`src/rtl/safe_lock_pkg.sv`:
```
// Shared types and constants for the safe lock controller.
// Holds the FSM state enum, the display message enum and BCD limits.
package safe_lock_pkg;

  typedef enum logic [2:0] {
    S_IDLE,
    S_ENTRY,
    S_CHECK,
    S_OPEN,
    S_SET,
    S_LOCKOUT
  } state_t;

  typedef enum logic [2:0] {
    MSG_LOCKED = 3'd0,
    MSG_ENTRY  = 3'd1,
    MSG_OPEN   = 3'd2,
    MSG_ERROR  = 3'd3,
    MSG_SET    = 3'd4,
    MSG_ALARM  = 3'd5
  } msg_t;

  localparam logic [3:0] BCD_MAX = 4'd9;

endpackage

```
`src/rtl/safe_lock_timer.sv`:
```
// Loadable down-counter shared by the open and lockout phases.
// Ports: clk, rst (sync, high), i_load/i_load_val, i_dec, o_zero.
module safe_lock_timer #(
  parameter int W = 8
) (
  input  logic         clk,
  input  logic         rst,
  input  logic         i_load,
  input  logic [W-1:0] i_load_val,
  input  logic         i_dec,
  output logic         o_zero
);

  logic [W-1:0] r_cnt;

  // Saturates at zero so an idle enable never wraps the count.
  always_ff @(posedge clk) begin
    if (rst) begin
      r_cnt <= '0;
    end else if (i_load) begin
      r_cnt <= i_load_val;
    end else if (i_dec && (r_cnt != '0)) begin
      r_cnt <= r_cnt - W'(1);
    end
  end

  assign o_zero = (r_cnt == '0);

endmodule

```
`src/rtl/safe_lock_ctrl.sv`:
```
// Safe locker sequencer: code entry, check, open, code change, lockout.
// Ports: clk, rst, keypad pulses in; unlocked, alarm, msg, digit_cnt, tries_left out.
module safe_lock_ctrl
  import safe_lock_pkg::*;
#(
  parameter int                    CODE_LEN     = 4,
  parameter int                    MAX_TRIES    = 3,
  parameter int                    OPEN_CYC     = 50_000_000,
  parameter int                    LOCKOUT_CYC  = 500_000_000,
  parameter logic [4*CODE_LEN-1:0] DEFAULT_CODE = 16'h1234
) (
  input  logic       clk,
  input  logic       rst,
  input  logic [3:0] digit_in,
  input  logic       digit_vld,
  input  logic       enter,
  input  logic       clear,
  input  logic       set_code,
  input  logic       lock_req,
  output logic       unlocked,
  output logic       alarm,
  output logic [2:0] msg,
  output logic [3:0] digit_cnt,
  output logic [2:0] tries_left
);

  localparam int BW   = 4 * CODE_LEN;
  localparam int TMAX = (OPEN_CYC > LOCKOUT_CYC) ? OPEN_CYC : LOCKOUT_CYC;
  localparam int TW   = (TMAX > 1) ? $clog2(TMAX) : 1;

  localparam logic [TW-1:0] OPEN_LD = TW'(OPEN_CYC - 1);
  localparam logic [TW-1:0] LOCK_LD = TW'(LOCKOUT_CYC - 1);
  localparam logic [3:0]    LEN4    = 4'(CODE_LEN);
  localparam logic [2:0]    TRIES3  = 3'(MAX_TRIES);

  state_t        r_state, w_state_nx;
  logic [BW-1:0] r_buf, w_buf_nx;
  logic [BW-1:0] r_code, w_code_nx;
  logic [3:0]    r_cnt, w_cnt_nx;
  logic [2:0]    r_tries, w_tries_nx;
  logic          r_err, w_err_nx;

  logic          w_tld, w_tdec, w_tzero;
  logic [TW-1:0] w_tval;

  logic          w_dig_ok, w_dig_acc, w_match;
  logic [BW-1:0] w_buf_sh;
  msg_t          w_msg;

  assign w_dig_ok  = digit_vld && (digit_in <= BCD_MAX);
  assign w_dig_acc = w_dig_ok && (r_cnt < LEN4);
  assign w_buf_sh  = {r_buf[BW-5:0], digit_in};
  assign w_match   = (r_cnt == LEN4) && (r_buf == r_code);

  safe_lock_timer #(
    .W(TW)
  ) u_timer (
    .clk       (clk),
    .rst       (rst),
    .i_load    (w_tld),
    .i_load_val(w_tval),
    .i_dec     (w_tdec),
    .o_zero    (w_tzero)
  );

  always_ff @(posedge clk) begin
    if (rst) begin
      r_state <= S_IDLE;
      r_buf   <= '0;
      r_code  <= DEFAULT_CODE;
      r_cnt   <= '0;
      r_tries <= TRIES3;
      r_err   <= 1'b0;
    end else begin
      r_state <= w_state_nx;
      r_buf   <= w_buf_nx;
      r_code  <= w_code_nx;
      r_cnt   <= w_cnt_nx;
      r_tries <= w_tries_nx;
      r_err   <= w_err_nx;
    end
  end

  always_comb begin
    w_state_nx = r_state;
    w_buf_nx   = r_buf;
    w_code_nx  = r_code;
    w_cnt_nx   = r_cnt;
    w_tries_nx = r_tries;
    w_err_nx   = r_err;
    w_tld      = 1'b0;
    w_tval     = OPEN_LD;
    w_tdec     = 1'b0;

    case (r_state)
      S_IDLE: begin
        if (w_dig_ok) begin
          w_buf_nx   = BW'(digit_in);
          w_cnt_nx   = 4'd1;
          w_err_nx   = 1'b0;
          w_state_nx = S_ENTRY;
        end
      end

      S_ENTRY: begin
        if (clear) begin
          w_buf_nx   = '0;
          w_cnt_nx   = '0;
          w_state_nx = S_IDLE;
        end else if (enter) begin
          w_state_nx = S_CHECK;
        end else if (w_dig_acc) begin
          w_buf_nx = w_buf_sh;
          w_cnt_nx = r_cnt + 4'd1;
        end
      end

      S_CHECK: begin
        w_buf_nx = '0;
        w_cnt_nx = '0;
        if (w_match) begin
          w_state_nx = S_OPEN;
          w_tries_nx = TRIES3;
          w_err_nx   = 1'b0;
          w_tld      = 1'b1;
        end else if (r_tries <= 3'd1) begin
          // Error flag is dropped so the post-lockout idle shows LOCKED.
          w_state_nx = S_LOCKOUT;
          w_tries_nx = '0;
          w_err_nx   = 1'b0;
          w_tld      = 1'b1;
          w_tval     = LOCK_LD;
        end else begin
          w_state_nx = S_IDLE;
          w_tries_nx = r_tries - 3'd1;
          w_err_nx   = 1'b1;
        end
      end

      S_OPEN: begin
        w_tdec = 1'b1;
        if (lock_req || w_tzero) begin
          w_state_nx = S_IDLE;
        end else if (set_code) begin
          w_state_nx = S_SET;
          w_buf_nx   = '0;
          w_cnt_nx   = '0;
          w_tld      = 1'b1;
        end else if (w_dig_ok) begin
          w_tld = 1'b1;
        end
      end

      S_SET: begin
        w_tdec = 1'b1;
        if (lock_req || w_tzero) begin
          w_state_nx = S_IDLE;
          w_buf_nx   = '0;
          w_cnt_nx   = '0;
        end else if (clear || (enter && (r_cnt != LEN4))) begin
          w_state_nx = S_OPEN;
          w_buf_nx   = '0;
          w_cnt_nx   = '0;
        end else if (enter) begin
          w_code_nx  = r_buf;
          w_state_nx = S_OPEN;
          w_buf_nx   = '0;
          w_cnt_nx   = '0;
          w_tld      = 1'b1;
        end else if (w_dig_acc) begin
          w_buf_nx = w_buf_sh;
          w_cnt_nx = r_cnt + 4'd1;
          w_tld    = 1'b1;
        end
      end

      S_LOCKOUT: begin
        w_tdec = 1'b1;
        if (w_tzero) begin
          w_state_nx = S_IDLE;
          w_tries_nx = TRIES3;
        end
      end

      default: begin
        w_state_nx = S_IDLE;
        w_buf_nx   = '0;
        w_cnt_nx   = '0;
      end
    endcase
  end

  always_comb begin
    w_msg = MSG_LOCKED;
    case (r_state)
      S_IDLE:    w_msg = r_err ? MSG_ERROR : MSG_LOCKED;
      S_ENTRY:   w_msg = MSG_ENTRY;
      S_CHECK:   w_msg = MSG_ENTRY;
      S_OPEN:    w_msg = MSG_OPEN;
      S_SET:     w_msg = MSG_SET;
      S_LOCKOUT: w_msg = MSG_ALARM;
      default:   w_msg = MSG_LOCKED;
    endcase
  end

  assign unlocked   = (r_state == S_OPEN) || (r_state == S_SET);
  assign alarm      = (r_state == S_LOCKOUT);
  assign msg        = w_msg;
  assign digit_cnt  = r_cnt;
  assign tries_left = r_tries;

endmodule

```
`config.mk`:
```
export PLATFORM = ihp-sg13g2
export DESIGN_NAME = safe_lock_ctrl
export DESIGN_NICKNAME = d
export VERILOG_FILES = /design/src/rtl/safe_lock_pkg.sv /design/src/rtl/safe_lock_timer.sv /design/src/rtl/safe_lock_ctrl.sv
export SDC_FILE = /design/constraint.sdc
export NUM_CORES = 1
export LEC_CHECK = 0
export BUFFER_PORTS_ARGS = -buffer_cell sg13g2_buf_2
export CAP_MARGIN = 20
export CELL_PAD_IN_SITES_DETAIL_PLACEMENT = 0
export CELL_PAD_IN_SITES_GLOBAL_PLACEMENT = 1
export CORE_MARGIN = 20
export CORE_UTILIZATION = 30
export DETAILED_ROUTE_END_ITERATION = 16
export PLACE_DENSITY_LB_ADDON = 0.1
export SYNTH_ARGS = -nofsm -noshare
export SYNTH_HDL_FRONTEND = slang
export SYNTH_SLANG_ARGS = --single-unit
export TNS_END_PERCENT = 30
```
`constraint.sdc`:
```
create_clock -name clk -period 1.92 [get_ports clk]
set_clock_uncertainty 0.2 [all_clocks]
set_input_delay 0.48 -clock clk [delete_from_list [all_inputs] [get_ports clk]]
set_output_delay 0.48 -clock clk [all_outputs]
set_load 0.01 [all_outputs]
```
Word level (Yosys, flattened, before mapping)
Cells that the tools add are included.
{"block": "classes", "add_sub_neg": 3, "magnitude_cmp": 3, "n_eq_ne": 16, "muxes": 58, "bitwise": 3, "reduce_logical": 21}
{"operator": "2-to-1 mux 29 bit", "count": 5}
{"operator": "2-to-1 mux 16 bit", "count": 9}
{"operator": "one-hot mux 16 bit (5 select lines)", "count": 1}
{"operator": "2-to-1 mux 3 bit", "count": 14}
{"operator": "2-to-1 mux 4 bit", "count": 9}
{"operator": "zero test 29 bit", "count": 1}
{"operator": "nonzero test 29 bit", "count": 1}
{"operator": "subtractor 29 x 1 -> 29 bit (second input constant)", "count": 1}
{"operator": "one-hot mux 4 bit (5 select lines)", "count": 1}
{"operator": "one-hot mux 3 bit (6 select lines)", "count": 1}
{"operator": "equality test 16 bit", "count": 1}
{"operator": "one-hot mux 3 bit (5 select lines)", "count": 1}
{"operator": "2-to-1 mux 1 bit", "count": 13}
{"operator": "AND reduction 5 bit", "count": 2}
{"operator": "inequality test 3 bit (second input constant)", "count": 3}
{"operator": "equality test 3 x 2 -> 1 bit (second input constant)", "count": 2}
{"operator": "equality test 3 bit (second input constant)", "count": 2}
{"operator": "inequality test 2 bit (second input constant)", "count": 3}
{"operator": "one-hot mux 3 bit (2 select lines)", "count": 1}
{"operator": "nonzero test 2 bit", "count": 3}
{"operator": "logical AND 1 bit", "count": 5}
{"operator": "adder 4 x 1 -> 4 bit (second input constant)", "count": 1}
{"operator": "equality test 4 x 3 -> 1 bit (second input constant)", "count": 1}
{"operator": "<= comparator 4 bit (second input constant)", "count": 1}
{"operator": "other kinds (17)", "count": 22}
{"block": "totals", "regBits": 72, "in_bits": 11, "output_inout_bits": 12, "wordCells": 111}

Longest topological paths before layout
Gate-level depths: netlist of the first run.
{"block": "depth", "ltp_word": 9, "ltp_mapped": 11, "mapped_depth_nobuf": 8}

By module
From an unflattened synthesis of the first run, not the netlist that was laid out.
{"block": "hier_totals", "hier_cells": 511, "hier_area_um2": 7887.1}
{"mod": "safe_lock_ctrl", "instances": 1, "cells_each": 306, "area_each_um2": 4730.1, "seq_area_each_um2": 2106.5}
{"mod": "safe_lock_timer", "instances": 1, "cells_each": 205, "area_each_um2": 3157.0, "seq_area_each_um2": 1420.7}

Worst setup path before layout of the first run
No wires, ideal clock.
{"block": "synth_path", "path_type": "input to register", "start": "in digit_in[1]", "end": "reg r_buf[10]", "setup_time_ps": 117, "t_arrival_ps": 1517, "required_time_ps": 1603, "setup_slack_ps": 87, "stages": 9, "path_buffers": 2, "cell_sequence": "o21ai_1 -> nand2_1 -> a22oi_1 -> o21ai_1 -> a21o_1 -> buf_2 -> nor3_1 -> buf_2 -> a21o_1"}
{"block": "synth_between", "elab_chain_cells": 8, "word_cells_on_any_way": 12, "classes_between": "1 x order compare; 1 x eq/ne; 7 x mux; 3 x reduce/logical"}
{"element": "start, declared", "line_no": "safe_lock_ctrl.sv:14", "source": "input logic [3:0] digit_in,"}
{"element": "<= comparator 4 bit *", "line_no": "safe_lock_ctrl.sv:50", "source": "assign w_dig_ok = digit_vld && (digit_in <= BCD_MAX);"}
{"element": "logical AND 1 bit *", "line_no": "safe_lock_ctrl.sv:50"}
{"element": "logical AND 1 bit", "line_no": "safe_lock_ctrl.sv:51", "source": "assign w_dig_acc = w_dig_ok && (r_cnt < LEN4);"}
{"element": "2-to-1 mux 16 bit (4 in a row)"}
{"element": "one-hot mux 16 bit (5 select lines)"}
{"element": "end signal, assigned", "line_no": "safe_lock_ctrl.sv:76", "source": "r_buf <= w_buf_nx;"}
{"element": "end, declared", "line_no": "safe_lock_ctrl.sv:37", "source": "logic [BW-1:0] r_buf, w_buf_nx;"}
Every way passes the cells marked *; elsewhere a longest branch is shown, timed or not. The select of a mux whose other input is x is not followed.
A chain may end at the register's enable or synchronous reset.

Final worst setup path of the first run
{"block": "layout_path", "start": "reg u_timer.r_cnt[15]", "end": "reg r_buf[14]"}
{"block": "layout_between", "elab_chain_cells": 4, "word_cells_on_any_way": 6, "classes_between": "1 x eq/ne; 2 x mux; 3 x reduce/logical"}
{"element": "start, declared", "line_no": "safe_lock_timer.sv:14", "source": "logic [W-1:0] r_cnt;"}
{"element": "start signal, assigned", "line_no": "safe_lock_timer.sv:21", "source": "r_cnt <= i_load_val;"}
{"element": "start signal, assigned", "line_no": "safe_lock_timer.sv:23", "source": "r_cnt <= r_cnt - W'(1);"}
{"element": "zero test 29 bit *", "line_no": "safe_lock_timer.sv:27", "source": "assign o_zero = (r_cnt == '0);"}
{"element": "logical OR 1 bit *", "line_no": "safe_lock_ctrl.sv:142, safe_lock_ctrl.sv:156"}
{"element": "2-to-1 mux 16 bit / inequality test 2 bit (equally long branches)"}
{"element": "one-hot mux 16 bit (5 select lines) / AND reduction 5 bit (equally long branches)"}
Every way passes the cells marked *; elsewhere a longest branch is shown, timed or not.

==> impl_metrics.toml, run 1 <==
[drt]
drtIter0Drc = 107
first_pass_iters = 4
ant_nets = 0
drc_errors = 0
wl_per_cell_um = 23.6
vias = 3674
drt-total-wl_mm = 15.5
avgViaCountPerCell = 5.60

[placement]
placed_cells = 622
place_area_um2 = 8680
port_buffers = 22
dp_hpwl_mm = 12.0
place_congestion = 0.497

[global_routing]
grt_util_all_layers_pct = 5.57
overflow = 0
grt_max_degree = 17
antenna_found_initial = 0
grt_pass1_wl_mm = 24.8
grt_pass1_vias = 3860

[timing]
tns_ps = 0
drv_fanout = 1
fin_crit_sh_pct = 95.4
period_minus_slack_ps = 1830
slew_headroom_pct = 90.2
final_max_slew_viol_count = 0
clock.fmax_mhz = 546
hold_viol = 0
holdWs_ps = 87.4
worstMarginPinSlew_ps = 246
setup_viol_count_final = 0

[final_layout]
num-nets-final = 661
most-common-layout-cells = "tiehi (72), dfrbpq_1 (71), buf_1 (59)"
register_area_um2 = 3530
multi_input_area_um2 = 3610
fillCellCount = 1593
final_area_um2 = 9620
stdcell_count = 656
final_common_cell = "tiehi"
antenna_cells = 0
drive_gt1_share_pct = 14.0
areaGrowthSynthToFinish_pct = 27.5

[worst_setup_path]
critPathSlowestCell = "and4_1"
critical_path.max_fanout = 5
cp-start-kind = "register"
required_ps = 1910
cp_cell_sequence = "nor4_2 -> and4_1 -> nand4_1 -> buf_4 -> a21o_1 -> a221oi_1 -> buf_4 -> buf_8 -> nor3_2 -> a21o_1"
cp.arrival_ps = 1820
cp-end-kind = "register"
crit_type = "reg -> reg"
slowest_delay_ps = 220

[logic_synthesis]
synth_warnings = 1
synth_area_leaders = "dfrbpq_1 (47%), a21oi_1 (6.5%), xnor2_1 (5.0%)"
ys_seq_elements = 72
yosysTopAreaCell = "dfrbpq_1"
syn-cell-area_um2 = 7550
postSynthCellCount = 480
avgSynthCellArea_um2 = 15.7
ys_seq_area_share_pct = 46.7
ys.flop_type = "dfrbpq_1"
yosysUniqueCellTypes = 34
netlist.area_leader.share_pct = 46.7

[job]
cap_viol_max_count = 0

[power_and_ir_drop]
power_density_nw_per_um2 = 425
leakage_nw = 974
peakVddDrop_mv = 13.5
fin_total_pwr_mw = 4.09

[floorplan]
initial_core_util_pct = 30.8
die_h_um = 199
die_area_um2 = 39500
die_x_um = 199
tap_cells = 0
coreArea_um2 = 24500
num_rows = 41
io_pins = 23

[status]
outcome = "complete, but fails checks"
violations = "max-fanout violations"

[clock_network]
clockRootBuffer = "buf_8"
h-tree-depth = 4
cts_hold_buffers = 0
cts_max_path_buffers = 2
clk_pin_slew_ps = 30
clkLatencyLatePin_ps = 310
clock_sinks = 72
numCtsBuffers = 17
cts_tree = "built"

[min_path]
hold_class = "reg -> reg"
==> where the power goes <==
group          internal (mW)  total, mW  switching, mW
sequential              2.04       2.05         0.0159
clock                   1.26       1.80          0.540
combinational         0.0988      0.235          0.136
total                   3.40       4.09          0.692
==> flip-flops by register name (all words and copies together) (netlist names) <==
signal	flops
r_err	1
r_code	16
tries_left	3
r_state	3
r_buf	16
u_timer.r_cnt	29
digit_cnt	4
==> repair_timing <==
item | in CTS | in global routing
pin swaps | 1 | 8
endpoints found under the setup margin | 10 | 43
gates resized for setup | 1 | 14
setup buffers | 2 | 7
==> through the flow <==
step | worst slack [ps] | utilization, %
after floorplan | 86.5 | -
after global placement | -10.6 | 35.3
after detailed placement | -44.5 | 35.3
after CTS | 7.98 | 38.7
after global routing | -1.72 | 39.2
final | 87.4 | 39.2
==> final timing paths <==
kind	from	to	slack [ps]	cells after the start
worst max-delay path	u_timer.r_cnt[15]	r_buf[14]	90	10
worst min-delay path	u_timer.r_cnt[28]	u_timer.r_cnt[28]	90	2
worst max register to register	u_timer.r_cnt[15]	r_buf[14]	90	10
worst min register to register	u_timer.r_cnt[28]	u_timer.r_cnt[28]	90	2
==> synth_stat cells (all sizes together), types with 3 or more instances <==
cell / instances
o21ai: 21
a221oi: 4
nand2: 45
nand4: 10
nand2b: 9
nor4: 13
nand3b: 3
xor2: 5
and2: 11
or4: 3
dfrbpq: 72
and3: 6
nand3: 28
nor2b: 8
nor2: 27
a22oi: 6
buf: 28
a21oi: 54
xnor2: 26
a21o: 25
inv: 29
nor3: 42
==> kinds of logic after synthesis <==
logic type | share of synthesized area [%]
other | 0.0961
and+or+nand+nor | 26.3
DFF | 46.7
AOI/OAI and AO/OA | 14.8
buffers and inverters | 6.03
xor gates and xnor gates | 5.96
==> area by class of cell <==
cell class                 count  area share (%)
inverter                      29            1.64
clock buffer                  17            7.79
multi-input combinational    350            37.6
sequential                    72            36.7
clock inverter                 8           0.452
tie                           72            5.43
timing repair buffer         108            10.5
==> per-layer routing <==
metal   vias up  routed length [µm]  GRT usage [%]
Metal2     1634                8530           13.8
Metal3       25                6860           8.98
Metal1     2015                   -              -
Metal4        0                 119              0
Metal5        -                   0              0
==> critical path, delay by kind of cell, from the launching register on <==
family | cells | cell delay [ps]
AND/OR/NAND/NOR | 4 | 530
AO/OA/AOI/OAI | 3 | 430
buffers and inverters | 3 | 380
flip-flops | 1 | 190
No activity file was read; power rests on OpenSTA's default activity.
==> run 2: changes to the inputs <==
--- a/config.mk
+++ b/config.mk
@@ -10,8 +10,9 @@
 export CELL_PAD_IN_SITES_DETAIL_PLACEMENT = 0
 export CELL_PAD_IN_SITES_GLOBAL_PLACEMENT = 1
 export CORE_MARGIN = 20
-export CORE_UTILIZATION = 30
+export CORE_UTILIZATION = 44
 export DETAILED_ROUTE_END_ITERATION = 16
+export MAX_ROUTING_LAYER = Metal4
 export PLACE_DENSITY_LB_ADDON = 0.1
 export SYNTH_ARGS = -nofsm -noshare
 export SYNTH_HDL_FRONTEND = slang
==> run 2 against run 1 <==
Compared with the run above:
- the flow still finishes with violations (max-fanout violations)
- register-to-register slack got worse by 80 ps
- critical path depth did not move
- utilization rose by 17 points
- cell count fell by 1.2%
- total power fell by 18%
- via count rose by 0.49%
- routed wire length fell by 7.1%
- setup slack got worse by 78 ps
- sequential power barely moved
- clock power fell by 41%
- largest cell class unchanged
==> impl_metrics.toml, run 2 (same netlist as run 1, synthesis figures left out) <==
[min_path]
holdCritStartpoint = "u_timer.r_cnt[28]"
hold_class = "reg -> reg"
whs_path_depth = 2
holdPathEnd = "u_timer.r_cnt[28]"

[worst_setup_path]
r2r_cells = 10
cp-start-kind = "register"
crit_type = "reg -> reg"
worstReg2RegStart = "u_timer.r_cnt[21]"
critPathSlowestCell = "a221oi_1"
crit_family = "simple AND/OR/NAND/NOR gates"
reg2reg_to = "r_buf[6]"
cp_cell_sequence = "nor4_2 -> and4_1 -> nand4_1 -> buf_4 -> a21o_1 -> a221oi_1 -> buf_2 -> buf_8 -> nor3_2 -> a21o_1"
reg2reg_slack_ps = 9
slowest_delay_ps = 210
crit_path_frequent_cell = "a21o_1"
required_ps = 1940
cp.arrival_ps = 1930
worstPathBufferInverterCount = 3
critical_path.max_fanout = 6
cp-end-kind = "register"
crit_cells = 10

[power_and_ir_drop]
fin_total_pwr_mw = 3.36
peakVddDrop_mv = 13.4
leakage_nw = 483
power_density_nw_per_um2 = 367

[floorplan]
num_rows = 33
io_pins = 23
die_h_um = 171
coreArea_um2 = 16300
die_x_um = 171
tap_cells = 0
initial_core_util_pct = 46.4
die_area_um2 = 29200

[drt]
vias = 3692
avgViaCountPerCell = 5.70
drc_errors = 0
ant_nets = 0
first_pass_iters = 4
drt-metal2-wl_mm = 8.02
wl_metal4_um = 286
drt-total-wl_mm = 14.4
drtIter0Drc = 120
metal3_length_mm = 6.10
wl_per_cell_um = 22.2

[final_layout]
regMostFlops = "u_timer.r_cnt"
fillCellCount = 933
areaGrowthSynthToFinish_pct = 21.2
fin_util_pct = 56.2
num-nets-final = 653
antenna_cells = 0
reg_top3 = "u_timer.r_cnt x29, r_buf x16, r_code x16"
register_area_um2 = 3530
most-common-layout-cells = "tiehi (72), dfrbpq_1 (71), a21oi_1 (54), buf_1 (54), nand2_1 (44)"
largest_register_ffs = 29
drive_gt1_share_pct = 13.4
final_area_um2 = 9150
multi_input_area_um2 = 3600
final_common_cell = "tiehi"

[placement]
place_congestion = 0.579
place_ws_ps = -56.7
port_buffers = 22
dp_hpwl_mm = 11.0
place_area_um2 = 8550

[timing]
layout_setup_ws_ps = 9.48
setup_viol_count_final = 0
drv_fanout = 1
final_max_slew_viol_count = 0
clock.fmax_mhz = 523
hold_viol = 0
worstMarginPinSlew_ps = 310
slew_headroom_pct = 87.6
rsz0062_at_grt = "true"
period_minus_slack_ps = 1910
fin_crit_sh_pct = 99.5
tns_ps = 0

[status]
outcome = "complete, but fails checks"
violations = "max-fanout violations"

[global_routing]
busiest_layer = "Metal2"
grt_pass1_wl_mm = 23.5
antenna_found_initial = 0
globalRoutemetal4Util_pct = 0
grt_util_all_layers_pct = 9.75
grt_max_degree = 17
grt_pass1_vias = 3901
overflow = 0
grt_util_metal2_pct = 17.8
grt_use_metal3_pct = 11.1

[clock_network]
numCtsBuffers = 17
clockRootBuffer = "buf_4"
cts_tree = "built"
clk_pin_slew_ps = 30
cts_hold_buffers = 0
cts_max_path_buffers = 2
h-tree-depth = 4
clock_sinks = 72
clkLatencyLatePin_ps = 330

[job]
cap_viol_max_count = 0
==> run 2: what timing repair did <==
item,CTS,global route
setup buffers,1,8
pin swaps,2,6
resized for setup,2,15
endpoints found under the hold margin,0,0
endpoints found under the setup margin,15,41
==> run 2: where the power goes <==
part	total, mW	internal, mW	switching (mW)
clock	1.07	0.640	0.429
sequential	2.05	2.04	0.0158
combinational	0.241	0.100	0.141
==> run 2: per-layer routing <==
layer | up-vias | part of all wire, %
Metal1 | 1994 | -
Metal2 | 1643 | 56
Metal3 | 55 | 42
Metal5 | - | 0
Metal4 | 0 | 2.0
==> run 2: worst max path at each step <==
stage | from | end | slack (ps)
3_5_place_dp | digit_in[1] | r_buf[2] | -60
3_3_place_gp | u_timer.r_cnt[16] | r_buf[2] | -40
4_1_cts | u_timer.r_cnt[21] | r_buf[2] | -6
2_1_floorplan | digit_in[1] | r_buf[10] | 90
6_report | u_timer.r_cnt[21] | r_buf[6] | 9
5_1_grt | u_timer.r_cnt[21] | r_buf[2] | -90
==> run 2: per-stage QoR <==
step	cells	hold slack, ps
2_1_floorplan	551	64.4
3_3_place_gp	614	76.2
3_5_place_dp	614	89.1
4_1_cts	640	97.9
5_1_grt	648	109
6_report	648	95.9
==> run 2: layout make-up <==
type | instances | area share (%)
Tie cell | 72 | 5.71
Sequential cell | 72 | 38.6
Multi-Input combinational cell | 350 | 39.4
Timing Repair Buffer | 100 | 9.87
Inverter | 29 | 1.74
Clock buffer | 17 | 4.28
Clock inverter | 8 | 0.476
==> run 2: worst reg2reg max path: cells and delay by family (launching register included) <==
kind	cells	stage delay, ps
buffers and inverters	3	410
AND/OR/NAND/NOR	4	550
AO/OA/AOI/OAI	3	440
flip-flops	1	190
